**src/rtl/arb_pkg.sv**
```systemverilog
// Shared definitions for the four-way round-robin arbiter: FSM state encoding
// and requester count.
package arb_pkg;

    localparam int NUM_REQ = 4;

    typedef enum logic [1:0] {
        IDLE  = 2'd0,
        GRANT = 2'd1,
        GAP   = 2'd2
    } arb_state_t;

    // One-hot mask for a requester index, used to exclude the current owner.
    function automatic logic [NUM_REQ-1:0] idx_mask(input logic [1:0] idx);
        return NUM_REQ'(1) << idx;
    endfunction

endpackage

```
**src/rtl/arbiter_rr_4_if.sv**
```systemverilog
// Request/grant bundle between the four requesters and the arbiter.
interface arbiter_rr_4_if;
    import arb_pkg::*;

    logic               en;
    logic [NUM_REQ-1:0] req;
    logic [NUM_REQ-1:0] gnt;
    logic               gnt_valid;
    logic [1:0]         gnt_idx;

    modport master (
        output en,
        output req,
        input  gnt,
        input  gnt_valid,
        input  gnt_idx
    );

    modport slave (
        input  en,
        input  req,
        output gnt,
        output gnt_valid,
        output gnt_idx
    );

endinterface

```
**src/rtl/decoder_2_4.sv**
```systemverilog
// 2-to-4 line decoder with enable; output bit {b,a} is set when en is high.
module decoder_2_4 (
    input  logic       a,
    input  logic       b,
    input  logic       en,
    output logic [3:0] y
);

    always_comb begin
        y = '0;
        if (en) begin
            y[{b, a}] = 1'b1;
        end
    end

endmodule

```
**src/rtl/arbiter_rr_4.sv**
```systemverilog
// Four-way round-robin arbiter with hold limit and a one-cycle turnaround gap;
// the registered owner index is expanded to a one-hot grant by decoder_2_4.
module arbiter_rr_4
    import arb_pkg::*;
#(
    parameter int MAX_HOLD = 8,
    parameter int HOLD_W   = 4
) (
    input  logic           clk,
    input  logic           rst,
    arbiter_rr_4_if.slave  bus
);

    localparam logic [HOLD_W-1:0] HOLD_LIM = HOLD_W'(MAX_HOLD - 1);
    localparam logic [HOLD_W-1:0] HOLD_SAT = HOLD_W'(MAX_HOLD);

    arb_state_t         state, state_n;
    logic [1:0]         idx, idx_n;
    logic [1:0]         last, last_n;
    logic [HOLD_W-1:0]  cnt, cnt_n;
    logic               others_wait;
    logic               gnt_valid;

    // Rotate-priority search: the lowest offset after 'from' with a request wins.
    // Only meaningful when r is non-zero.
    function automatic logic [1:0] rr_pick(input logic [NUM_REQ-1:0] r,
                                           input logic [1:0]         from);
        logic [1:0] pick;
        logic [1:0] cand;
        pick = from + 2'd1;
        for (int k = NUM_REQ; k >= 1; k--) begin
            cand = from + 2'(k);
            if (r[cand]) begin
                pick = cand;
            end
        end
        return pick;
    endfunction

    always_ff @(posedge clk or posedge rst) begin
        if (rst) begin
            state <= IDLE;
            idx   <= 2'd0;
            last  <= 2'd3;
            cnt   <= '0;
        end else begin
            state <= state_n;
            idx   <= idx_n;
            last  <= last_n;
            cnt   <= cnt_n;
        end
    end

    assign others_wait = |(bus.req & ~idx_mask(idx));

    always_comb begin
        state_n = state;
        idx_n   = idx;
        last_n  = last;
        cnt_n   = cnt;
        unique case (state)
            IDLE: begin
                if (bus.en && (|bus.req)) begin
                    idx_n   = rr_pick(bus.req, last);
                    cnt_n   = '0;
                    state_n = GRANT;
                end
            end
            GRANT: begin
                // Release and preempt both lead to GAP, so their overlap needs no priority.
                if (!bus.req[idx]) begin
                    state_n = GAP;
                end else if ((MAX_HOLD != 0) && (cnt == HOLD_LIM) && others_wait) begin
                    state_n = GAP;
                end
                if (cnt != HOLD_SAT) begin
                    cnt_n = cnt + 1'b1;
                end
            end
            GAP: begin
                state_n = IDLE;
                last_n  = idx;
                cnt_n   = '0;
            end
            default: begin
                state_n = IDLE;
            end
        endcase
    end

    assign gnt_valid     = (state == GRANT);
    assign bus.gnt_valid = gnt_valid;
    assign bus.gnt_idx   = idx;

    decoder_2_4 u_gnt_dec (
        .a  (idx[0]),
        .b  (idx[1]),
        .en (gnt_valid),
        .y  (bus.gnt)
    );

endmodule

```
**src/flat_wrapper.sv**
```systemverilog
// flat-port wrapper written by rule: the top's interface ports become plain ports
module arbiter_rr_4_flat import arb_pkg::*;
#(
    parameter int MAX_HOLD = 8,
    parameter int HOLD_W   = 4
)
  (clk, rst, bus_en, bus_req, bus_gnt, bus_gnt_valid, bus_gnt_idx);
  arbiter_rr_4_if bus_i ();
  input  logic clk;
  input  logic rst;
  input wire logic [$bits(bus_i.en)-1:0] bus_en;
  input wire logic [$bits(bus_i.req)-1:0] bus_req;
  output wire logic [$bits(bus_i.gnt)-1:0] bus_gnt;
  output wire logic [$bits(bus_i.gnt_valid)-1:0] bus_gnt_valid;
  output wire logic [$bits(bus_i.gnt_idx)-1:0] bus_gnt_idx;
  assign bus_i.en = bus_en;
  assign bus_i.req = bus_req;
  assign bus_gnt = bus_i.gnt;
  assign bus_gnt_valid = bus_i.gnt_valid;
  assign bus_gnt_idx = bus_i.gnt_idx;
  arbiter_rr_4 #(.MAX_HOLD(MAX_HOLD), .HOLD_W(HOLD_W)) u_core (.clk(clk), .rst(rst), .bus(bus_i));
endmodule
```
**config.mk**
```make
export PLATFORM = ihp-sg13g2
export DESIGN_NAME = arbiter_rr_4_flat
export DESIGN_NICKNAME = d
export VERILOG_FILES = /design/src/rtl/arb_pkg.sv /design/src/rtl/arbiter_rr_4_if.sv /design/src/rtl/decoder_2_4.sv /design/src/rtl/arbiter_rr_4.sv /design/src/flat_wrapper.sv
export SDC_FILE = /design/constraint.sdc
export NUM_CORES = 1
export LEC_CHECK = 0
export BUFFER_PORTS_ARGS = -buffer_cell sg13g2_buf_4
export CORE_AREA = 30 30 93 96
export DETAILED_ROUTE_END_ITERATION = 16
export DIE_AREA = 0 0 123 126
export PLACE_DENSITY = 0.59
export SYNTH_ARGS = -nofsm -noshare
export SYNTH_HDL_FRONTEND = slang
export SYNTH_SLANG_ARGS = --single-unit
```
**constraint.sdc**
```tcl
create_clock -name clk -period 1.1 [get_ports clk]
set_input_delay 0.275 -clock clk [delete_from_list [all_inputs] [get_ports clk]]
set_output_delay 0.275 -clock clk [all_outputs]
set_load 0.02 [all_outputs]
```
**ihp-sg13g2_excerpts/config.mk**
```make
# Excerpt of ihp-sg13g2/config.mk
# The design's config.mk overrides what is set with ?=.
export DONT_USE_CELLS += \
sg13g2_lgcp_1 \
sg13g2_sighold \
sg13g2_slgcp_1 \
sg13g2_dfrbp_2
export IO_PLACER_V ?= Metal2
export IO_PLACER_H ?= Metal3
export CORE_MARGIN ?= 17.5
export PLACE_DENSITY ?= 0.65
export MIN_ROUTING_LAYER    ?= Metal2
export MAX_ROUTING_LAYER    ?= Metal5
```
**ihp-sg13g2_excerpts/tech.lef**
```lef
# Excerpt of ihp-sg13g2/lef/sg13g2_tech.lef
LAYER Metal2
  TYPE ROUTING ;
  DIRECTION VERTICAL ;
  PITCH 0.48 ;
  WIDTH 0.20 ;
END Metal2
LAYER Metal3
  TYPE ROUTING ;
  DIRECTION HORIZONTAL ;
  PITCH 0.42 ;
  WIDTH 0.20 ;
END Metal3
LAYER Metal4
  TYPE ROUTING ;
  DIRECTION VERTICAL ;
  PITCH 0.48 ;
  WIDTH 0.20 ;
END Metal4
LAYER Metal5
  TYPE ROUTING ;
  DIRECTION HORIZONTAL ;
  PITCH 0.42 ;
  WIDTH 0.20 ;
END Metal5
# Excerpt of ihp-sg13g2/lef/sg13g2_stdcell.lef
SITE CoreSite
  CLASS CORE ;
  SIZE 0.48 BY 3.78 ;
END CoreSite
```
**ihp-sg13g2_excerpts/setRC.tcl**
```tcl
# Excerpt of ihp-sg13g2/setRC.tcl
# Resistance in kohm and capacitance in pF, per um of wire. Final timing uses extracted values instead.
set_layer_rc -layer Metal2 -resistance 2.53519E-03 -capacitance 1.69121E-04
set_layer_rc -layer Metal3 -resistance 1.54329E-03 -capacitance 1.82832E-04
set_layer_rc -layer Metal4 -resistance 6.31424E-04 -capacitance 1.66454E-04
set_layer_rc -layer Metal5 -resistance 6.84051E-04 -capacitance 8.57431E-05
set_wire_rc -signal -resistance 2.07259E-03 -capacitance 1.73072E-04
set_wire_rc -clock -resistance 2.48603E-03 -capacitance 1.44812E-04
```
**ihp-sg13g2_excerpts/cells.lib**
```liberty
/* Parts of the Liberty data used for synthesis and timing (excerpt, values as in the source).
   Cells: for some kinds of gate, the type with the most instances after synthesis of run 1. Some
   cells of the worst setup path after synthesis of run 1 are included. Delay tables are given for
   some arcs of that path. Further tables are examples, with their first few index points only.
   Everything else is left out. */
/* ihp-sg13g2/lib/sg13g2_stdcell_typ_1p20V_25C.lib */
library (sg13g2_stdcell_typ_1p20V_25C) {
  delay_model : table_lookup;
  capacitive_load_unit (1,pf);
  leakage_power_unit : "1pW";
  time_unit : "1ns";
  voltage_unit : "1V";
  nom_temperature : 25;
  nom_voltage : 1.2;
  operating_conditions (sg13g2_stdcell_typ_1p20V_25C) {
    process : 1;
    temperature : 25;
    voltage : 1.2;
  }
  power_lut_template (POWER_7x7ds1) {
    variable_1 : input_transition_time;
    variable_2 : total_output_net_capacitance;
  }
  lu_table_template (TIMING_DELAY_7x7ds1) {
    variable_1 : input_net_transition;
    variable_2 : total_output_net_capacitance;
  }
  power_lut_template (passive_POWER_7x1ds1) {
    variable_1 : input_transition_time;
  }
  cell (sg13g2_dfrbpq_1) {
    area : 48.9888;
    cell_leakage_power : 510.516;
    pin (Q) {
      direction : "output";
      function : "IQ";
    }
    pin (CLK) {
      direction : "input";
      capacitance : 0.00276968;
      internal_power () {
        rise_power (passive_POWER_7x1ds1) {
          index_1 ("0.0186, 0.0966");
          values ( \
            "0.0110468, 0.0106605" \
          );
        }
      }
    }
    pin (D) {
      direction : "input";
      capacitance : 0.00141962;
    }
    pin (RESET_B) {
      direction : "input";
      capacitance : 0.00508666;
    }
    ff (IQ,IQN) {
      clear : "RESET_B'";
      clocked_on : "CLK";
      next_state : "D";
    }
  }
  cell (sg13g2_inv_1) {
    area : 5.4432;
    cell_leakage_power : 63.0032;
    pin (Y) {
      direction : "output";
      function : "!(A)";
    }
    pin (A) {
      direction : "input";
      capacitance : 0.00286745;
    }
  }
  cell (sg13g2_nand2_1) {
    area : 7.2576;
    pin (Y) {
      direction : "output";
      function : "!(A*B)";
      timing () {
        related_pin : "B";
        timing_sense : negative_unate;
        timing_type : combinational;
        cell_fall (TIMING_DELAY_7x7ds1) {
          index_1 ("0.0186, 0.0966, 0.174, 0.3294, 0.6408, 1.263, 2.5074");
          index_2 ("0.001, 0.0234, 0.039, 0.0648, 0.108, 0.18, 0.3");
          values ( \
            "0.0350609, 0.128175, 0.191859, 0.297118, 0.473446, 0.766725, 1.25585", \
            "0.0596944, 0.16506, 0.229528, 0.335047, 0.5114, 0.805367, 1.2942", \
            "0.0739712, 0.196359, 0.264002, 0.370969, 0.547623, 0.84148, 1.33094", \
            "0.0923331, 0.247586, 0.323694, 0.43819, 0.618674, 0.913244, 1.40263", \
            "0.116725, 0.327295, 0.421046, 0.55329, 0.750662, 1.05624, 1.54838", \
            "0.151386, 0.445147, 0.56843, 0.735453, 0.970356, 1.31214, 1.83084", \
            "0.202186, 0.606791, 0.781096, 1.00635, 1.30755, 1.72415, 2.31785" \
          );
        }
      }
    }
    pin (A) {
      direction : "input";
      capacitance : 0.00288593;
    }
    pin (B) {
      direction : "input";
      capacitance : 0.00297812;
    }
  }
  cell (sg13g2_nand3_1) {
    area : 9.072;
    cell_leakage_power : 87.1848;
    pin (Y) {
      direction : "output";
      function : "!(A*B*C)";
    }
    pin (A) {
      direction : "input";
      capacitance : 0.00287977;
    }
    pin (B) {
      direction : "input";
      capacitance : 0.00300949;
    }
    pin (C) {
      direction : "input";
      capacitance : 0.00297917;
    }
  }
  cell (sg13g2_nor2_1) {
    area : 7.2576;
    pin (Y) {
      direction : "output";
      function : "!(A+B)";
      timing () {
        related_pin : "B";
        timing_sense : negative_unate;
        timing_type : combinational;
        cell_rise (TIMING_DELAY_7x7ds1) {
          index_1 ("0.0186, 0.0966, 0.174, 0.3294, 0.6408, 1.263, 2.5074");
          index_2 ("0.001, 0.0234, 0.039, 0.0648, 0.108, 0.18, 0.3");
          values ( \
            "0.0354437, 0.167884, 0.257977, 0.406183, 0.654438, 1.06774, 1.75696", \
            "0.0583183, 0.203188, 0.293381, 0.442158, 0.690831, 1.10461, 1.79402", \
            "0.0706742, 0.236449, 0.327929, 0.476635, 0.725244, 1.14, 1.82824", \
            "0.0875366, 0.294866, 0.395804, 0.54924, 0.798443, 1.21217, 1.90141", \
            "0.110238, 0.382659, 0.507416, 0.682432, 0.944948, 1.36212, 2.05097", \
            "0.139966, 0.503209, 0.664244, 0.885028, 1.19355, 1.64636, 2.34522", \
            "0.178398, 0.659607, 0.878351, 1.16965, 1.5666, 2.11326, 2.89652" \
          );
        }
      }
    }
    pin (A) {
      direction : "input";
      capacitance : 0.00304068;
    }
    pin (B) {
      direction : "input";
      capacitance : 0.00291906;
    }
  }
  cell (sg13g2_nor3_1) {
    area : 9.072;
    cell_leakage_power : 95.0841;
    pin (Y) {
      direction : "output";
      function : "!(A+B+C)";
    }
    pin (A) {
      direction : "input";
      capacitance : 0.00301098;
    }
    pin (B) {
      direction : "input";
      capacitance : 0.00302226;
    }
    pin (C) {
      direction : "input";
      capacitance : 0.00289876;
    }
  }
  cell (sg13g2_o21ai_1) {
    area : 9.072;
    cell_leakage_power : 126.64;
    pin (Y) {
      direction : "output";
      function : "!((A1+A2)*B1)";
      internal_power () {
        related_pin : "B1";
        rise_power (POWER_7x7ds1) {
          index_1 ("0.0186, 0.0966");
          index_2 ("0.001, 0.0234, 0.039");
          values ( \
            "0.00172614, 0.00224959, 0.00224182", \
            "0.00156982, 0.00200902, 0.00204874" \
          );
        }
      }
    }
    pin (A1) {
      direction : "input";
      capacitance : 0.00337155;
    }
    pin (A2) {
      direction : "input";
      capacitance : 0.0033406;
    }
    pin (B1) {
      direction : "input";
      capacitance : 0.00320963;
    }
  }
}
```
Yosys cells after proc, flatten, opt, wreduce, memory -nomap -nowiden
Cells that the tools add are included.

Add/sub/neg operators: 4. $lt $le $gt $ge: 6. Equality and inequality tests: 7. Shift-type cells: 1. Muxes and demuxes: 24. Bitwise operators: 2. Reductions and logical operators: 10.

Operators by type and width (number): $lt A2 B3 Y1 const B (5); $mux W2 (7); $mux W4 (3); $pmux W4 S3 (1); $bmux W1 S2 (5); $reduce_or A4 Y1 (2); $mux W1 (6); $add A2 B2 Y2 const B (2); $add A4 B1 Y4 const B (1); $and A4 B4 Y4 (1); $eq A4 B3 Y1 const B (1); $ne A2 B1 Y1 const B (2); $ne A4 B4 Y1 const B (1); $not A4 Y4 (1); $pmux W2 S2 (1); $reduce_and A2 Y1 (2); $shl A1 B2 Y4 const A (1); $logic_and A1 B1 Y1 (3); $ne A3 B3 Y1 const B (1); $reduce_and A3 Y1 (1); $reduce_bool A3 Y1 (1); $add A2 B1 Y2 const B (1); $demux W1 S2 (1); $eq A2 B1 Y1 const B (1); 3 further kinds (3).

Register bits after elaboration: 10. Input bits: 7. Output and inout port bits: 7. Word-level logic and storage cells: 58.

Longest topological paths before layout
Gate-level depths: netlist of run 1.

Depth after elaboration: 8. Depth in mapped cells: 5. Depth with buffers taken out: 4.

Modules after synthesis
Synthesis of run 1 repeated with hierarchy kept, for this count alone.

Cells, all modules: 80. Area total of the unflattened synthesis: 1206.5 µm².

Modules (own cells, without submodules): arbiter_rr_4 (times used 1, cells an instance 74, area each 1144.8 µm², seq. area each 489.9 µm²); decoder_2_4 (times used 1, cells an instance 6, area each 61.7 µm², seq. area each 0.0 µm²).

Worst setup path before layout of run 1
No wires, ideal clock.

Kind: reg2out. Start: register u_core.state[1]. End: output port bus_gnt[1]. Arrival time: 0.643 ns. Required time: 0.825 ns. Slack: 0.182 ns. Stages on the path, launching flop included: 5. Cell sequence: dfrbpq_1 > nand2b_2 > inv_2 > nand2_1 > nor2_1.

Word-level cells in the longest chain between the ends: 2.

Ends and longest elaborated chain: start: declaration (RTL line arbiter_rr_4.sv:17) `arb_state_t state, state_n;`; start signal: assignment (RTL line arbiter_rr_4.sv:47) `state <= state_n;`; $eq A2 B1 Y1 (RTL line arbiter_rr_4.sv:91) `assign gnt_valid = (state == GRANT);`; via bus_gnt_valid (RTL line flat_wrapper.sv:14) `output wire logic [$bits(bus_i.gnt_valid)-1:0] bus_gnt_valid;`; $mux W4 (RTL line decoder_2_4.sv:11) `if (en) begin`; end: declaration (RTL line flat_wrapper.sv:13) `output wire logic [$bits(bus_i.gnt)-1:0] bus_gnt;`.

The timed path passes the listed nets, and every way through them passes these cells.

Worst setup path in the final report of run 1
Start: register u_core.state[1]. End: output port bus_gnt[0].

Word-level cells in the longest chain between the ends: 2.

Ends and longest elaborated chain (RTL line): $eq A2 B1 Y1 (arbiter_rr_4.sv:91); $mux W4 (decoder_2_4.sv:11).

No other way between the ends.

Cells and area after synthesis of run 1, for the excerpt's cell types
Cells by type: dfrbpq_1 (number 10, total area 489.9 µm²); inv_1 (number 10, total area 54.4 µm²); o21ai_1 (number 9, total area 81.6 µm²); nand3_1 (number 5, total area 45.4 µm²); nor3_1 (number 5, total area 45.4 µm²); nand2_1 (number 5, total area 36.3 µm²); nor2_1 (number 5, total area 36.3 µm²); types not in the excerpt (21) (number 32, total area 460.8 µm²); all cells (number 81, total area 1250.0 µm²).

Cell delays on the worst setup path before layout of run 1
No wires, ideal clock.

Kind: reg2out. Clock arrival at the launching flip-flop: 0.0000 ns.

Arc by arc: dfrbpq_1 (pins CLK to Q, transitions rise to fall, input slew 0.0000 ns, output load 0.0081 pF, arc delay 0.1628 ns); nand2b_2 (pins A_N to Y, transitions fall to fall, input slew 0.0349 ns, output load 0.0194 pF, arc delay 0.1339 ns); inv_2 (pins A to Y, transitions fall to rise, input slew 0.0739 ns, output load 0.0408 pF, arc delay 0.1032 ns); nand2_1 (pins B to Y, transitions rise to fall, input slew 0.0954 ns, output load 0.0057 pF, arc delay 0.0814 ns); nor2_1 (pins B to Y, transitions fall to rise, input slew 0.0521 ns, output load 0.0200 pF, arc delay 0.1622 ns).

Arrival time: 0.6434 ns. Required time: 0.8250 ns. Slack: 0.1816 ns.

==> out/qor.yml, run 1 <==
final_util_pct: 36.9
ant_nets: 0
yosysSeqAreaShare_pct: 39.2
vias_per_cell: 5.96
drc: 0
drtPass1Iterations: 4
nWellTaps: 0
path_clk_slew_ns: 0.05
fin_tns_setup_ns: 0
drv_fanout: 0
min_period_ns: 1.05
cts_inserted_buffers: 3
pre_cts_ws_ns: 0.106
finalPower_mw: 1.68
finalNonFillerCells: 102
ys_ff_latch: 10
design_area_sq_mm: 0.00148
cp-start-kind: "flop"
cp-end-kind: "primary output"
powerDensity_mw_per_mm2: 1130
port_buffers: 13
ys_types: 28
startpoint: "u_core.state[1]$_DFFE_PP0P_"
finalHoldViolations: 0
synth_ff_type: "dfrbpq_1"
die_h_um: 126
syn_area_per_cell_sq_um: 15.4
min_path_type: "primary input to asynchronous set/reset pin"
hpwl_um: 1870
clockBufferDepth: 2
die_area_sq_mm: 0.0155
drive_gt1_share_pct: 27.5
die_w_um: 123
cts_num_sinks: 10
grt_max_degree: 9
coreArea_sq_mm: 0.00401
cts-root-buf: "buf_2"
holdWs_ns: 0.343
clk_latency_ns: 0.16
r2r_start: "u_core.state[1]$_DFFE_PP0P_"
cts.htree.levels: 1
ctsHoldBuffers: 0
grt_pass1_wl_um: 3560
max_freq_mhz: 952
status: "completed"
gp_congestion: 0.484
timing.final.crit_share_pct: 95.5
syn_area_sq_mm: 0.00125
cts_tree: "done"
maxSlewViolCount: 0
start_util_pct: 31.2
r2r_slack_ns: 0.15
area.growth.synth_to_final_pct: 18.3
num_antenna_cells: 0
fin_nets: 111
grt_pass1_vias: 574
tightestPinTransition_ns: 0.239
setup_slack_ns: 0.0498
ys_warn_count: 1
final-setup-viol-count: 0
syn_nets: 88
max_slew_margin_pct: 90.5
grt_antenna_before_repair: 0
num_vias: 608
placed_cell_area_sq_mm: 0.00139
cap_viol_max_count: 0
ioPinCount: 14
cp_max_fo: 4
first_iter_violations: 54
place_inst: 94
rows: 17
crit_arrival_ns: 0.78
ir_drop_uv: 12200
rsz0062_at_grt: "false"
wl_um: 2310
crit_type: "flop to primary output"
grt_usage_pct: 2.07
fin_skew_ns: 0.00176
required_ns: 0.82
gr-total-overflow: 0
synthCells: 81
routedWlPerCell_um: 22.6
p_leak_nw: 166
==> flip-flops by register name (all words and copies together), names as in the netlist <==
signal and count:
u_core.bus.gnt_idx 2, u_core.state 2, u_core.last 2, u_core.cnt 4
==> metal layers <==
layer	GRT usage, %	routed length, um
Metal2	5.41	1220
Metal3	3.15	1060
Metal4	0	27
Metal5	0	0
==> synthesized netlist by cell type (2+ instances only) <==
cell type   n  area share, %
a21o_1      2            2.0
a21oi_1     3            2.2
a221oi_1    3            3.5
a22oi_1     2            1.7
and2_1      2            1.5
buf_1       2            1.2
dfrbpq_1   10             39
inv_1      10            4.4
mux2_1      2            2.9
nand2_1     5            2.9
nand2b_1    2            1.5
nand3_1     5            3.6
nand4_1     2            1.7
nor2_1      5            2.9
nor3_1      5            3.6
o21ai_1     9            6.5
==> power by group <==
group	internal, mW	total, mW	switching (mW)
clock	0.0542	0.126	0.0717
sequential	0.711	0.840	0.129
combinational	0.367	0.710	0.343
total	1.13	1.68	0.543
==> final timing paths <==
check                                         endpoint  cells after the start
max reg2reg                  u_core.cnt[2]$_DFFE_PP0P_                      6
min in group clk             u_core.cnt[3]$_DFFE_PP0P_                      2
max in group asynchronous  u_core.state[0]$_DFFE_PP0P_                      3
min                         u_core.last[1]$_DFFE_PP1P_                      2
max                                         bus_gnt[0]                      4
min reg2reg                  u_core.cnt[3]$_DFFE_PP0P_                      2
==> timing repair <==
item	CTS	global route
gates resized for setup	1	6
hold endpoints to repair	0	0
setup buffers	1	4
endpoints found under the setup margin	3	2
==> cells in the final DEF (no fill, tap or decap) <==
master / count
a21o_1: 2
a21oi_1: 3
a221oi_1: 3
a22oi_1: 2
and2_1: 2
buf_1: 8
buf_2: 4
buf_4: 13
dfrbpq_1: 8
dfrbpq_2: 2
inv_1: 10
inv_2: 1
mux2_1: 2
mux2_2: 1
mux4_1: 1
nand2_1: 4
nand2_2: 1
nand2b_1: 2
nand2b_2: 1
nand3_1: 5
nand3b_1: 1
nand4_1: 2
nor2_1: 3
nor2_2: 2
nor3_1: 3
nor3_2: 2
nor4_2: 1
o21ai_1: 9
or2_1: 1
or3_1: 1
or4_1: 1
xnor2_1: 1
==> cell families (layout without fill, tap and decap cells) <==
kind of cell / Yosys count / in the layout / share of synthesized area [%]
simple gates: 32 / 32 / 24.5
compound gates: 19 / 19 / 16.0
buf+inv: 15 / 36 / 11.6
flops: 10 / 10 / 39.2
mux: 4 / 4 / 7.55
xor+xnor: 1 / 1 / 1.16
==> critical path, cell delays in order, from the launching register on <==
cell	delay [ns]
dfrbpq_2	0.20
nand2b_2	0.13
buf_1	0.09
nor3_2	0.07
buf_4	0.12
==> area by class of cell <==
class / instances / area [sq um]
clock buffers: 3 / 27.2
fillers: 258 / 2530
inverters: 11 / 61.7
multi-input cells: 56 / 640
flip-flops and latches: 10 / 494
repair buffers: 22 / 256
No activity file was read; power rests on OpenSTA's default activity.
==> run 2, diff against run 1 <==
==> constraint.sdc (replaced) <==
create_clock -name clk -period 1.1 [get_ports clk]
set_input_delay 0.165 -clock clk [delete_from_list [all_inputs] [get_ports clk]]
set_output_delay 0.165 -clock clk [all_outputs]
set_load 0.02 [all_outputs]
==> out/qor.yml, run 2 (same netlist as run 1, synthesis figures left out) <==
status: "completed"
nWellTaps: 0  # unchanged
cts_tree: "done"
vias_per_cell: 6.19  # +3.9%
metal2_length_um: 1340  # +9.2%
fin_nets: 108  # -2.7%
top_register: "u_core.cnt"
hpwl_um: 1980  # +6.0%
place_inst: 93  # -1.1%
drtPass1Iterations: 4  # unchanged
cap_viol_max_count: 0  # unchanged
port_buffers: 13  # unchanged
path_clk_slew_ns: 0.07  # +0.02 ns
ioPinCount: 14  # unchanged
cts_num_sinks: 10  # unchanged
num_vias: 613  # +0.82%
final_util_pct: 35.7  # -1.2 points
ctsHoldBuffers: 0  # unchanged
setup_slack_ns: 0.0718  # +0.0220 ns
drv_fanout: 0  # unchanged
crit_type: "flop to primary output"
timing.final.crit_share_pct: 93.5  # -2.0 points
min_period_ns: 1.03  # -0.0220 ns
wl_metal3_um: 1140  # +8.0%
drive_gt1_share_pct: 21.2  # -6.2 points
die_w_um: 123  # unchanged
start_util_pct: 31.2  # unchanged
finalPower_mw: 1.65  # -1.3%
max_slew_margin_pct: 90.1  # -0.35 points
placed_cell_area_sq_mm: 0.00138  # -0.65%
metal3_usage_pct: 3.80  # +0.65 points
drc: 0  # unchanged
p_leak_nw: 164  # -0.92%
finalNonFillerCells: 99  # -2.9%
area.growth.synth_to_final_pct: 14.5
routedWlPerCell_um: 25.1  # +11%
cts-root-buf: "buf_2"
cp-end-kind: "primary output"
cp-start-kind: "flop"
required_ns: 0.94  # +0.12 ns
grt_max_degree: 9  # unchanged
largest_reg_flops: 4  # unchanged
final-setup-viol-count: 0  # unchanged
design_area_sq_mm: 0.00143  # -3.2%
fin_skew_ns: 0.0119  # +0.0101 ns
clk_latency_ns: 0.17  # about the same
gr-total-overflow: 0  # unchanged
min_path_type: "primary input to asynchronous set/reset pin"
grt_pass1_vias: 628  # +9.4%
die_area_sq_mm: 0.0155  # unchanged
pre_cts_ws_ns: 0.190  # +0.0843 ns
grt_antenna_before_repair: 0  # unchanged
tightestPinTransition_ns: 0.248  # +0.00865 ns
clockBufferDepth: 2  # unchanged
mostFrequentLayoutCells: "buf_4 (13), inv_1 (10), o21ai_1 (9), dfrbpq_1 (9), buf_1 (6)"
r2r_slack_ns: 0.19  # +0.04 ns
cts.htree.levels: 1  # unchanged
finalHoldViolations: 0  # unchanged
metal4_length_um: 8  # -70%
wl_um: 2490  # +7.8%
holdWs_ns: 0.234  # -0.109 ns
layout_commonest_cell: "buf_4"
num_antenna_cells: 0  # unchanged
cts_inserted_buffers: 3  # unchanged
fin_tns_setup_ns: 0  # unchanged
max_freq_mhz: 973  # +2.1%
first_iter_violations: 31  # -43%
grt_use_metal2_pct: 5.74  # +0.33 points
grt_pass1_wl_um: 4020  # +13%
top_usage_layer: "Metal2"
final.fill_count: 275  # +6.6%
powerDensity_mw_per_mm2: 1150  # +1.9%
gp_congestion: 0.484  # +0.17%
cp_max_fo: 4  # unchanged
crit_arrival_ns: 0.86  # +0.08 ns
ir_drop_uv: 9520  # -22%
ant_nets: 0  # unchanged
maxSlewViolCount: 0  # unchanged
grt.metal4_usage_pct: 0  # unchanged
coreArea_sq_mm: 0.00401  # unchanged
rows: 17  # unchanged
die_h_um: 126  # unchanged
grt_usage_pct: 2.33  # +0.26 points
-- run 2: cell count changes in the layout (fill, tap and decap cells not counted), sizes merged --
cell | previous run | this run
buf | 25 | 22
-- run 2: final timing paths --
| kind | start | end | cells after the start |
|---|---|---|---|
| max | u_core.state[1]$_DFFE_PP0P_ | bus_gnt[0] | 4 |
| min | rst | u_core.last[1]$_DFFE_PP1P_ | 2 |
| max reg2reg | u_core.bus.gnt_idx[0]$_DFFE_PP0P_ | u_core.state[0]$_DFFE_PP0P_ | 4 |
| min reg2reg | u_core.last[1]$_DFFE_PP1P_ | u_core.last[1]$_DFFE_PP1P_ | 2 |
| max in group asynchronous | rst | u_core.cnt[1]$_DFFE_PP0P_ | 3 |
| min in group clk | bus_en | u_core.state[0]$_DFFE_PP0P_ | 4 |
-- run 2: layout make-up --
type,instances,area [sq um],area share (%)
clock buffers,3,27.2,1.90
inverters,11,65.3,4.56
multi-input cells,56,615,43.0
flip-flops and latches,10,492,34.3
repair buffers,19,232,16.2
-- run 2: layer usage --
metal	vias up	share of wire, %
Metal5	-	0
Metal4	0	0.32
Metal3	6	46
Metal2	279	54
Metal1	328	-
-- run 2: repair_timing --
item                                    4_1_cts  5_1_grt
setup buffers                                 0        3
gates resized for setup                       0        2
endpoints found under the setup margin        0        2
-- run 2: critical path: stages, from the launching register on --
cell and delay [ns]:
dfrbpq_2 0.21, nand2b_2 0.14, buf_1 0.11, nor3_1 0.10, buf_4 0.14
-- run 2: power breakdown --
part	internal, mW	switching, mW
Clock	0.0545	0.0822
Sequential	0.706	0.120
Combinational	0.345	0.345
Total	1.11	0.548
==> run 3, diff against run 2 <==
Settings changed: PLACE_DENSITY 0.59 to 0.54.
==> out/qor.yml, run 3 (same netlist as run 1, synthesis figures left out) <==
wl_um: 2340  # -5.9%
rsz0062_at_grt: "false"
finalNonFillerCells: 100  # +1.0%
drtPass1Iterations: 4  # unchanged
layout_commonest_cell: "buf_4"
final-setup-viol-count: 0  # unchanged
start_util_pct: 31.2  # unchanged
vias_per_cell: 6.11  # -1.3%
min_period_ns: 1.02  # -0.0125 ns
cp-end-kind: "primary output"
p_leak_nw: 168  # +2.3%
mostFrequentLayoutCells: "buf_4 (13), inv_1 (10), dfrbpq_1 (10)"
area.growth.synth_to_final_pct: 15.5
cts.htree.levels: 1  # unchanged
path_clk_slew_ns: 0.06  # about the same
grt_pass1_wl_um: 3670  # -8.6%
die_h_um: 126  # unchanged
num_vias: 611  # -0.33%
grt_usage_pct: 2.11  # -0.22 points
cts_inserted_buffers: 3  # unchanged
maxSlewViolCount: 0  # unchanged
nWellTaps: 0  # unchanged
ant_nets: 0  # unchanged
powerDensity_mw_per_mm2: 1140  # -1.3%
metal4_length_um: 16  # +100%
cts_tree: "done"
gr-total-overflow: 0  # unchanged
top_register: "u_core.cnt"
cp-start-kind: "flop"
num_antenna_cells: 0  # unchanged
grt_max_degree: 9  # unchanged
metal2_length_um: 1200  # -10%
fin_tns_setup_ns: 0  # unchanged
crit_arrival_ns: 0.85  # about the same
placed_cell_area_sq_mm: 0.00138  # unchanged
cts_num_sinks: 10  # unchanged
grt_pass1_vias: 631  # +0.48%
port_buffers: 13  # unchanged
clk_latency_ns: 0.16  # about the same
wl_metal3_um: 1130  # -1.4%
timing.final.crit_share_pct: 92.3  # -1.1 points
fin_nets: 109  # +0.93%
grt_antenna_before_repair: 0  # unchanged
ctsHoldBuffers: 0  # unchanged
finalHoldViolations: 0  # unchanged
die_w_um: 123  # unchanged
drive_gt1_share_pct: 22.0  # +0.79 points
fin_skew_ns: 0.00525  # -0.00663 ns
max_freq_mhz: 985  # +1.2%
final.fill_count: 258  # -6.2%
routedWlPerCell_um: 23.4  # -6.9%
clockBufferDepth: 2  # unchanged
required_ns: 0.94  # about the same
crit_type: "flop to primary output"
ioPinCount: 14  # unchanged
tightestPinTransition_ns: 0.250  # +0.00157 ns
first_iter_violations: 13  # -58%
drv_fanout: 0  # unchanged
max_slew_margin_pct: 90.0  # about the same
largest_reg_flops: 4  # unchanged
cts-root-buf: "buf_2"
gp_congestion: 0.498  # +2.8%
min_path_type: "primary input to asynchronous set/reset pin"
rows: 17  # unchanged
design_area_sq_mm: 0.00144  # +0.89%
die_area_sq_mm: 0.0155  # unchanged
place_inst: 93  # unchanged
status: "completed"
holdWs_ns: 0.236  # +0.00181 ns
drc: 0  # unchanged
hpwl_um: 1870  # -5.5%
coreArea_sq_mm: 0.00401  # unchanged
cp_max_fo: 5  # +1
ir_drop_uv: 3880  # -59%
cap_viol_max_count: 0  # unchanged
==> run 3: cell count changes in the layout (fill, tap and decap cells not counted) <==
| cell | change |
|---|---|
| buf_1 | +1 |
| dfrbpq_1 | +1 |
| dfrbpq_2 | -1 |
| nand2_1 | -1 |
| nand2_2 | +1 |
| nor2_1 | -1 |
| nor2_2 | +1 |
==> run 3: timing repair <==
action | CTS | global route
setup buffers | 0 | 4
setup endpoints to repair | 0 | 2
hold endpoints to repair | 0 | 0
gates resized for setup | 0 | 3
==> run 3: cell type report <==
class	count	area [sq um]	area share (%)
clock buffer	3	27.2	1.88
inverter	11	65.3	4.52
multi-input combinational	56	622	43.1
sequential	10	490	33.9
timing repair buffer	20	240	16.6
==> run 3: path summary, 6_finish.rpt <==
kind	from	end	slack (ns)	cells past startpoint
worst max-delay path	u_core.state[1]$_DFFE_PP0P_	bus_gnt[2]	0.08	4
worst min-delay path	rst	u_core.last[1]$_DFFE_PP1P_	0.24	2
worst max register to register	u_core.bus.gnt_idx[0]$_DFFE_PP0P_	u_core.state[0]$_DFFE_PP0P_	0.18	4
worst min register to register	u_core.cnt[3]$_DFFE_PP0P_	u_core.cnt[3]$_DFFE_PP0P_	0.35	2
max in group asynchronous	rst	u_core.state[0]$_DFFE_PP0P_	0.58	3
min in group clk	bus_en	u_core.state[0]$_DFFE_PP0P_	0.32	4
==> run 3: through the flow <==
| step | total power [mW] | setup slack (ns) | utilization (%) |
|---|---|---|---|
| global route | 1.75 | 0.00764 | 36.0 |
| floorplan | 1.33 | 0.231 | - |
| global placement | 1.48 | 0.181 | 34.3 |
| detailed placement | 1.49 | 0.191 | 34.3 |
| finish | 1.65 | 0.0843 | 36.0 |
| CTS | 1.61 | 0.0213 | 35.0 |
==> run 3: critical path: stages, from the launching register on <==
cell	delay [ns]
dfrbpq_1	0.20
nand2b_2	0.16
buf_1	0.11
nor3_1	0.09
buf_4	0.13
==> run 3: where the power goes <==
| group | internal (mW) | total (mW) | switching (mW) |
|---|---|---|---|
| logic | 0.353 | 0.691 | 0.338 |
| registers | 0.704 | 0.830 | 0.126 |
| clock network | 0.0541 | 0.124 | 0.0699 |
==> run 3: routing by layer <==
metal | share of wire, % | vias to the layer above | GRT usage (%)
Metal5 | 0 | - | 0
Metal4 | 0.68 | 0 | 0
Metal3 | 48 | 6 | 3.49
Metal2 | 51 | 270 | 5.14
Metal1 | - | 335 | -
